`src/rtl/seg_scan_ctrl.sv`:
```
// seg_scan_ctrl: multiplexed 4-digit BCD scan controller with frame-synchronous load handshake
module seg_scan_ctrl #(
  parameter int SCAN_DIV = 50000,
  parameter int CNT_W    = 16
) (
  input  logic        clk,
  input  logic        rst_n,
  input  logic        load,
  input  logic [15:0] value,
  output logic        ready,
  input  logic        enable,
  input  logic        blank_en,
  output logic [3:0]  bcd,
  output logic [3:0]  com,
  output logic        frame_done
);
  logic [CNT_W-1:0] cnt;
  logic [1:0]       idx;
  logic [15:0]      disp;
  logic [15:0]      pend;
  logic             pend_v;
  logic             tick;
  logic             frame;
  logic             accept;
  logic [3:0]       blank_vec;
  logic             show;

  assign tick   = cnt == CNT_W'(SCAN_DIV - 1);
  assign frame  = tick & (idx == 2'd3);
  assign ready  = ~pend_v;
  assign accept = load & ready;
  // Digit i is blanked when it and every more-significant digit are zero; digit 0 always shows
  assign blank_vec = {blank_en & (disp[15:12] == 4'h0),
                      blank_en & (disp[15:8] == 8'h00),
                      blank_en & (disp[15:4] == 12'h000),
                      1'b0};
  assign show = enable & ~blank_vec[idx];

  // Prescaler and digit index free-run, independent of enable
  always_ff @(posedge clk or negedge rst_n) begin
    if (!rst_n) begin
      cnt <= '0;
      idx <= 2'd0;
    end else begin
      cnt <= tick ? '0 : cnt + 1'b1;
      idx <= tick ? idx + 2'd1 : idx;
    end
  end

  // Pending buffer accepts loads; display only changes at a frame boundary so a frame never mixes values
  always_ff @(posedge clk or negedge rst_n) begin
    if (!rst_n) begin
      pend   <= 16'h0000;
      pend_v <= 1'b0;
      disp   <= 16'h0000;
    end else if (accept) begin
      pend   <= value;
      pend_v <= 1'b1;
    end else if (frame && pend_v) begin
      disp   <= pend;
      pend_v <= 1'b0;
    end
  end

  // Registered digit outputs, one cycle behind idx and display state
  always_ff @(posedge clk or negedge rst_n) begin
    if (!rst_n) begin
      bcd        <= 4'h0;
      com        <= 4'b1111;
      frame_done <= 1'b0;
    end else begin
      bcd        <= disp[{idx, 2'b00} +: 4];
      com        <= show ? ~(4'b0001 << idx) : 4'b1111;
      frame_done <= frame;
    end
  end
endmodule

```
`config.mk`:
```
export PLATFORM = asap7
export DESIGN_NAME = seg_scan_ctrl
export DESIGN_NICKNAME = d
export VERILOG_FILES = /design/src/rtl/seg_scan_ctrl.sv
export SDC_FILE = /design/constraint.sdc
export NUM_CORES = 1
export LEC_CHECK = 0
export BUFFER_PORTS_ARGS = -buffer_cell BUFx2_ASAP7_75t_R
export CAP_MARGIN = 10
export CORE_ASPECT_RATIO = 1.2
export CORE_MARGIN = 1
export CORE_UTILIZATION = 45
export CORNER = BC
export CTS_BUF_LIST = BUFx8_ASAP7_75t_R
export CTS_CLUSTER_SIZE = 30
export DETAILED_ROUTE_END_ITERATION = 12
export PLACE_DENSITY_LB_ADDON = 0.05
export SYNTH_ARGS = -nofsm -noshare
export SYNTH_HDL_FRONTEND = slang
export SYNTH_SLANG_ARGS = --single-unit
```
`constraint.sdc`:
```
# times in ps, capacitances in fF
create_clock -name clk -period 220 [get_ports clk]
set_input_delay 22 -clock clk [delete_from_list [all_inputs] [get_ports clk]]
set_output_delay 22 -clock clk [all_outputs]
set_load 2 [all_outputs]
```
==> results of run 1 <==
repair_timing:
item                                    in CTS  in global routing
endpoints found under the setup margin       0                  0
setup buffers                                0                  0
hold endpoints to repair                    21                  0
hold buffers                                 4                  0
synthesized netlist by cell type:
| cell | number | share of area, % |
|---|---|---|
| AND2x2 | 3 | 0.64 |
| AND3x1 | 18 | 3.8 |
| AND4x1 | 3 | 0.74 |
| AND5x1 | 1 | 0.28 |
| AO21x1 | 21 | 4.5 |
| BUFx2 | 10 | 1.8 |
| BUFx3 | 4 | 0.85 |
| BUFx6f | 2 | 0.71 |
| DFFASRHQNx1 | 60 | 55 |
| INVx1 | 49 | 5.2 |
| NAND2x1 | 12 | 2.5 |
| NOR2x1 | 3 | 0.64 |
| NOR3x1 | 2 | 0.78 |
| OA211x2 | 5 | 1.4 |
| OA21x2 | 21 | 5.2 |
| OA22x2 | 1 | 0.35 |
| OAI21x1 | 7 | 2.0 |
| OR2x2 | 2 | 0.42 |
| OR3x1 | 8 | 1.7 |
| OR4x1 | 25 | 6.2 |
| OR5x1 | 5 | 1.4 |
| TIEHIx1 | 1 | 0.11 |
| XNOR2x1 | 2 | 0.85 |
| XNOR2x2 | 3 | 1.2 |
| XOR2x2 | 4 | 1.6 |
how the worst max path moves through the flow:
stage                     startpoint       to  slack, ps  cells after the start
after floorplan               cnt[0]  cnt[12]         18                      6
after global placement        cnt[0]  cnt[12]         12                      4
after detailed placement      cnt[0]  cnt[12]         11                      4
after CTS                     cnt[0]  cnt[14]          9                      5
after global routing          cnt[0]  cnt[14]          2                      5
final                         cnt[0]  cnt[14]          8                      5
layout by cell type, fill, tap and decap left out, types with 8 or more instances in the layout:
master and count:
OR4x1 25, BUFx3 12, OR3x1 8, BUFx2 34, NAND2x1 12, INVx1 52
OA21x2 21, TIEHIx1 60, AO21x1 21, BUFx8 12, AND3x1 18, DFFASRHQNx1 60
metrics by stage:
step | hold slack, ps | std cells | cell area (µm²) | power [W] | util (%)
2_1_floorplan | -3.79 | 331 | 43.8 | 0.000327 | -
3_3_place_gp | 36.5 | 433 | 47.9 | 0.000348 | 53.7
3_5_place_dp | 37.5 | 433 | 47.9 | 0.000348 | 53.7
4_1_cts | 3.82 | 453 | 50.4 | 0.000747 | 56.6
5_1_grt | 3.32 | 453 | 50.4 | 0.000766 | 56.6
6_report | 2.76 | 453 | 50.4 | 0.000742 | 56.6
power breakdown:
part	internal [W]	switching (W)
Sequential	0.000283	0.00000488
Combinational	0.0000213	0.0000347
Clock	0.000249	0.000148
per-layer routing:
metal	wire length, µm	GRT usage [%]	part of all wire, %	vias to the layer above
M1	-	-	-	1052
M2	296	17.0	41	1559
M3	348	13.9	48	121
M4	52	2.07	7.2	21
M5	26	3.61	3.6	0
M6	0	0	0	0
M7	0	0	0	-
cell families after synthesis:
family	Yosys count	synth area share, %
DFF	60	55.2
other	1	0.106
AOI/OAI and AO/OA	55	13.4
buffers and inverters	65	8.53
and+or+nand+nor	82	19.2
xor gates and xnor gates	9	3.57
registers in the layout (all words and copies together), names as in the netlist:
signal and count:
cnt 16, disp 16, pend 16, bcd 4
com 4, idx 2, frame_done 1, pend_v 1
worst max-delay path: stages, from the launching register on:
cell and delay [ps]:
DFFASRHQNx1 53, OR4x1 53, OR3x1 38, BUFx3 22, OAI21x1 10, OA211x2 20
cell type report:
type	instances	area [µm²]
Fill cell	521	38.8
Sequential cell	60	22.7
Multi-Input combinational cell	146	14.9
Timing Repair Buffer	46	3.53
Tie cell	60	2.62
Tap cell	76	2.22
Inverter	49	2.14
Clock buffer	12	2.10
Clock inverter	4	0.190
==> metrics, run 1 <==
status=completed; synthesized area=between 40 and 50 µm²; CTS tree=built; maxcap violations=0; Root Driver=BUFx8; post-route ant nets=0; Yosys warnings=1; TritonCTS buffer count=9; PnR worst setup slack=approximately 8.4 ps; Leak=24.2 nW; I/O Buffers=30; # resized after CTS=0; Vias/cell=6.08; GPL Wtd Cong=0.512; HP Class=in2async; # IOs=31; Clk Latency, worst-skew pair=39 ps; Worst EP required=245 ps; Final setup viols=0; Crit. End Element=register; max_slew headroom=65.9%; Max clock buf depth=2; final-report max-slew violation count=0; DRT Wirelength=724 µm; first-pass GRT wire length=1220 µm; Die ar.=134 µm²; Final Skew=1.72 ps; fin crit period=212 ps; WS Path Type=reg2reg; ANT cells=0; actual slew at the worst max-slew pin=109 ps; Vert. Die Dim=12.5 µm; layout net count=393; clk slew on worst S/H paths=10 ps; Worst IR Drop VDD=between 0.004 and 0.005 V; CP Launch Type=register; register area share after synthesis=55.2%; PD cells=14700 nW/µm²; Total Neg Setup Slack=0 ps; r2r worst-path depth=5; Peak Freq=4730 MHz; largest net degree at the start of global routing=26; Final period util=96.2%; Yosys cell types=25; drt drc=0; total grt overflow=0; drt first pass iters=2; CP max FO=11; htree depth=3; r2r setup slk=about 8.4 ps; share of cells above drive strength 1=26.0%; core box area=89.2 µm²; Synth-to-Final Area Change=22.4%; vias in the first global route=around 2700; Post-Syn Area per Cell=0.151 µm²; RSZ-0062 raised after global routing=no; Detailed Route Iter0 Violations=53; Detail Placement HPWL=522 µm; Crit Reg-Reg Startpoint=cnt[0]; via count=2753; Chip Width=between 10 and 15 µm; Critical Path AT=approximately 240 ps; total track usage=7.37%; Initial Util=46.2%; # rows=38; post-DR wirelength/cell=1.60 µm; Final Hold Violating Endpoints=0; CTS Sinks=60; Yosys reg bits=60; worst r2r dst=cnt[14]; setup slack after placement=between 10 and 15 ps; Syn Inst Count=272
Note: power is estimated with default switching activity, not from simulation.
==> run 2, diff against run 1 <==
--- a/config.mk
+++ b/config.mk
@@ -7,6 +7,8 @@
 export LEC_CHECK = 0
 export BUFFER_PORTS_ARGS = -buffer_cell BUFx2_ASAP7_75t_R
 export CAP_MARGIN = 10
+export CELL_PAD_IN_SITES_DETAIL_PLACEMENT = 0
+export CELL_PAD_IN_SITES_GLOBAL_PLACEMENT = 1
 export CORE_ASPECT_RATIO = 1.2
 export CORE_MARGIN = 1
 export CORE_UTILIZATION = 45
==> run 2 against run 1 <==
Sequential power about the same. Sequential cell count unchanged. Register-to-register slack better by 6 ps. Critical path type unchanged. Worst setup slack better by 6.1 ps. Power fell by 5.5%. Utilization down 0.34 points. First-iteration DRC count increased by 30%. Wire length decreased by 3.6%.
==> metrics, run 2 (same netlist as run 1, synthesis figures left out) <==
status=completed; Critical Path AT=231 ps (-6 ps); sequential share of power=41.1% (+2.2 points); Max clock buf depth=2 (unchanged); clk slew on worst S/H paths=10 ps (about the same); r2r setup slk=15 ps (+6 ps); ANT cells=0 (unchanged); via count=2702 (-1.9%); GPL Wtd Cong=0.526 (+2.7%); RSZ-0062 raised after global routing=no; Vias/cell=5.99 (-1.4%); total grt overflow=0 (unchanged); Synth-to-Final Area Change=21.7%; final-report max-slew violation count=0 (unchanged); post-DR wirelength/cell=1.55 µm (-3.2%); cell mode on critical path=OR3x1; vias in the first global route=2514 (-5.9%); I/O Buffers=30 (unchanged); Total Neg Setup Slack=0 ps (unchanged); CTS tree=built; largest registers=cnt (16), disp (16), pend (16); PD cells=14000 nW/µm² (-4.9%); Switching Share=26.7% (+1.4 points); Worst EP required=246 ps (about the same); largest net degree at the start of global routing=37 (+42%); Crit Reg-Reg Startpoint=cnt[2]; maxcap violations=0 (unchanged); r2r worst-path depth=4 (-1); Detailed Route Iter0 Violations=69 (+30%); CTS Sinks=60 (unchanged); Final Skew=2.19 ps (+0.469 ps); drt first pass iters=2 (unchanged); DRT Wirelength=698 µm (-3.6%); CP max stage cell=OR4x1; first-pass GRT wire length=1190 µm (-2.4%); max_slew headroom=59.4% (-6.5 points); core box area=89.2 µm² (unchanged); fin crit period=205 ps (-6.14 ps); actual slew at the worst max-slew pin=130 ps (+20.8 ps); Root Driver=BUFx8; Clk pwr share=51.0% (-2.6 points); WP buf/inv=0 (-1); Leak=24.0 nW (-0.87%); Logic pwr share=7.9% (+0.3 points); TritonCTS buffer count=9 (unchanged); Pint=0.000514 W (-7.2%); share of cells above drive strength 1=26.1% (+0.14 points); Power, Total=0.000702 W (-5.5%); Die ar.=134 µm² (unchanged); # rows=38 (unchanged); Final period util=93.4% (-2.8 points); htree depth=3 (unchanged); Vert. Die Dim=12.5 µm (unchanged); CP Launch Type=register; Worst path top cell family by delay=simple AND/OR/NAND/NOR gates; post-route ant nets=0 (unchanged); Post-CTS Setup Inserts=0 (unchanged); layout net count=393 (unchanged); Initial Util=46.2% (unchanged); Peak Freq=4870 MHz (+3.0%); CP max FO=11 (unchanged); Chip Width=10.7 µm (unchanged); Psw=0.000187 W (-0.39%); Critical Path, Cell by Cell=OR4x1 > OR3x1 > OR3x1 > XOR2x2; HP Class=in2async; Detail Placement HPWL=504 µm (-3.4%); max incr delay on CP=52 ps (about the same); Final setup viols=0 (unchanged); WS Path Type=reg2reg; total track usage=7.14% (-0.22 points); Clk Latency, worst-skew pair=40 ps (about the same); most frequent cells in the layout=DFFASRHQNx1, TIEHIx1, INVx1; Crit. End Element=register; # IOs=31 (unchanged); Worst IR Drop VDD=0.00369 V (-10%); worst r2r dst=cnt[12]; Final Hold Violating Endpoints=0 (unchanged); drt drc=0 (unchanged)
[run 2: cell type report]
class                   count  area [µm²]
clock buffers              10        1.75
clock inverters             4       0.219
fillers                   512        39.1
inverters                  49        2.14
multi-input cells         146        14.9
flip-flops and latches     60        22.7
well taps                  76        2.22
tie cells                  60        2.62
repair buffers             46        3.54
[run 2: through the flow]
stage / utilization, % / hold WS, ps / cells / area (µm²) / worst slack (ps)
final: 56.2 / 1.63 / 451 / 50.1 / 14.5
after global placement: 53.8 / 38.3 / 434 / 48.0 / 18.2
after detailed placement: 53.8 / 38.4 / 434 / 48.0 / 17.3
after global routing: 56.2 / 3.35 / 451 / 50.1 / 7.19
after floorplan: - / -3.79 / 331 / 43.8 / 18.3
after CTS: 56.2 / 3.43 / 451 / 50.1 / 15.1
[run 2: timing repair]
item,4_1_cts,5_1_grt
setup endpoints to repair,0,0
hold buffers,3,0
endpoints found under the hold margin,3,0
resized for setup,0,0
[run 2: layer usage]
layer | wire length, µm | GRT usage, %
M2 | 309 | 17.5
M3 | 317 | 12.6
M4 | 47 | 2.53
M5 | 24 | 3.17
M6 | 0 | 0
M7 | 0 | 0
[run 2: power by group through the flow]
stage / sequential [W] / combinational (W) / clock [W]
CTS: 0.000289 / 0.0000559 / 0.000361
detailed placement: 0.000294 / 0.0000545 / 0
floorplan: 0.000294 / 0.0000335 / 0
global placement: 0.000294 / 0.0000541 / 0
global route: 0.000289 / 0.0000599 / 0.000374
finish: 0.000288 / 0.0000556 / 0.000357
[run 2: how the worst max path moves through the flow]
stage | start | endpoint | slack (ps) | depth (start not counted)
after global routing | cnt[2] | cnt[12] | 7 | 4
after detailed placement | cnt[2] | cnt[12] | 17 | 4
after floorplan | cnt[0] | cnt[12] | 18 | 6
final | cnt[2] | cnt[12] | 15 | 4
after global placement | cnt[2] | cnt[12] | 18 | 4
after CTS | cnt[2] | cnt[12] | 15 | 4
==> run 3, diff against run 2 <==
==> constraint.sdc (replaced) <==
# times in ps, capacitances in fF
create_clock -name clk -period 220 [get_ports clk]
set_input_delay 11 -clock clk [delete_from_list [all_inputs] [get_ports clk]]
set_output_delay 11 -clock clk [all_outputs]
set_load 2 [all_outputs]
==> run 3 against run 2 <==
Hold slack improved by 0.48 ps. Utilization increased by 1.5 points. Fmax about the same. Via count increased by 2.0%. Non-clock buffer count increased by 18. Clock skew decreased by 0.14 ps. Worst setup slack about the same. Die area unchanged. Register-to-register slack about the same. Count of clock-buffer cells in the layout unchanged. Clock power about the same. Critical endpoint unchanged. Largest power group unchanged.
==> metrics, run 3 (same netlist as run 1, synthesis figures left out) <==
status=completed; max_slew headroom=60.3% (+0.91 points); share of cells above drive strength 1=29.5% (+3.4 points); setup slack after placement=17.3 ps (unchanged); CP max FO=11 (unchanged); post-route ant nets=0 (unchanged); largest registers=cnt (16), disp (16), pend (16); I/O Buffers=30 (unchanged); Detail Placement HPWL=504 µm (unchanged); max incr delay on CP=52 ps (about the same); Max clock buf depth=2 (unchanged); Root Driver=BUFx8; final-report max-slew violation count=0 (unchanged); sequential share of power=40.8% (-0.3 points); Clk Latency, worst-skew pair=40 ps (about the same); Logic pwr share=8.8% (+0.9 points); maxcap violations=0 (unchanged); M3 wire len=324 µm (+2.2%); Pint=0.000519 W (+1.0%); Psw=0.000188 W (+0.52%); M2 wire length=312 µm (+0.97%); Max Used Layer=M5; # placed instances=434 (unchanged); Fillers=509 (-0.59%); Peak Freq=4870 MHz (about the same); actual slew at the worst max-slew pin=127 ps (-2.92 ps); Final setup viols=0 (unchanged); fin crit period=206 ps (+0.0238 ps); Critical Path AT=231 ps (about the same); Vert. Die Dim=12.5 µm (unchanged); Multi-input gate area=14.9 µm² (unchanged); layout net count=411 (+4.6%); largest net degree at the start of global routing=37 (unchanged); PnR worst setup slack=14.5 ps (-0.0238 ps); GPL Wtd Cong=0.526 (unchanged); Vias/cell=5.88 (-1.9%); Initial Util=46.2% (unchanged); Final period util=93.4% (about the same); core box area=89.2 µm² (unchanged); first-pass GRT wire length=1210 µm (+1.3%); M4 Wirelength=46 µm (-2.1%); Synth-to-Final Area Change=24.9%; htree depth=3 (unchanged); Critical Path, Cell by Cell=OR4x1 > OR3x1 > OR3x1 > XOR2x2; cell mode on critical path=OR3x1; Clk pwr share=50.4% (-0.6 points); CP max stage cell=OR4x1; RSZ-0062 raised after global routing=no; Worst IR Drop VDD=0.00367 V (-0.67%); HP Class=in2async; WS Path Type=reg2reg; Final Hold Violating Endpoints=0 (unchanged); CTS tree=built; drt drc=0 (unchanged); # rows=38 (unchanged); CP Launch Type=register; vias in the first global route=2590 (+3.0%); drt first pass iters=3 (+1); total grt overflow=0 (unchanged); total track usage=7.22% (+0.081 points); Chip Width=10.7 µm (unchanged); # IOs=31 (unchanged); DRT Wirelength=708 µm (+1.4%); PD cells=13800 nW/µm² (-1.7%); CTS Sinks=60 (unchanged); non-filler instance count after layout=469 (+4.0%); final hold slack=2.11 ps (+0.484 ps); TritonCTS buffer count=9 (unchanged); Final Skew=2.04 ps (-0.144 ps); ANT cells=0 (unchanged); Die ar.=134 µm² (unchanged); post-DR wirelength/cell=1.51 µm (-2.5%); Leak=24.8 nW (+3.3%); most frequent cells in the layout=DFFASRHQNx1, TIEHIx1, BUFx2; Crit. End Element=register; Post-CTS Setup Inserts=0 (unchanged); Switching Share=26.6% (-0.10 points); Sequential Area=22.7 µm² (unchanged); Worst EP required=246 ps (about the same); Detailed Route Iter0 Violations=76 (+10%); clk slew on worst S/H paths=10 ps (about the same); Total Neg Setup Slack=0 ps (unchanged); via count=2756 (+2.0%)
-- run 3: what timing repair did --
| action | 4_1_cts | 5_1_grt |
|---|---|---|
| gates resized for setup | 0 | 0 |
| hold buffers | 21 | 0 |
| endpoints found under the hold margin | 47 | 0 |
-- run 3: final cells by class --
type	count	area share [%]
clock buffers	10	3.40
clock inverters	4	0.425
flip-flops and latches	60	44.2
tie cells	60	5.10
multi-input cells	146	29.0
well taps	76	4.31
repair buffers	64	9.44
inverters	49	4.17
-- run 3: final timing paths --
check                      startpoint       end  slack [ps]  depth (start not counted)
max                            cnt[2]   cnt[12]          14                          4
min                             rst_n  pend[11]           2                          2
max reg2reg                    cnt[2]   cnt[12]          14                          4
min reg2reg                  pend[14]  pend[14]          48                          2
max in group asynchronous       rst_n   disp[0]         144                          3
min in group clk               enable    com[0]           5                          4
-- run 3: layer usage --
metal	track usage [%]	vias to the layer above
M7	0	-
M1	-	1087
M3	12.9	89
M4	2.66	21
M6	0	0
M2	17.3	1559
M5	3.17	0
-- run 3: worst max-delay path: cells and delay by family, from the launching register on --
kind,cells,cell delay [ps]
xor+xnor,1,25
flops,1,48
simple gates,3,116
-- run 3: power by group through the flow --
stage	Clock [W]	Sequential, W	Combinational [W]
after floorplan	0	0.000294	0.0000335
after global placement	0	0.000294	0.0000541
after detailed placement	0	0.000294	0.0000545
after CTS	0.000361	0.000289	0.0000628
after global routing	0.000374	0.000289	0.0000671
final	0.000357	0.000288	0.0000626
-- run 3: stage by stage --
step / total power [W] / instance area, µm² / util, %
after global routing: 0.000730 / 51.5 / 57.7
after detailed placement: 0.000348 / 48.0 / 53.8
after floorplan: 0.000327 / 43.8 / -
after global placement: 0.000348 / 48.0 / 53.8
final: 0.000708 / 51.5 / 57.7
after CTS: 0.000712 / 51.5 / 57.7
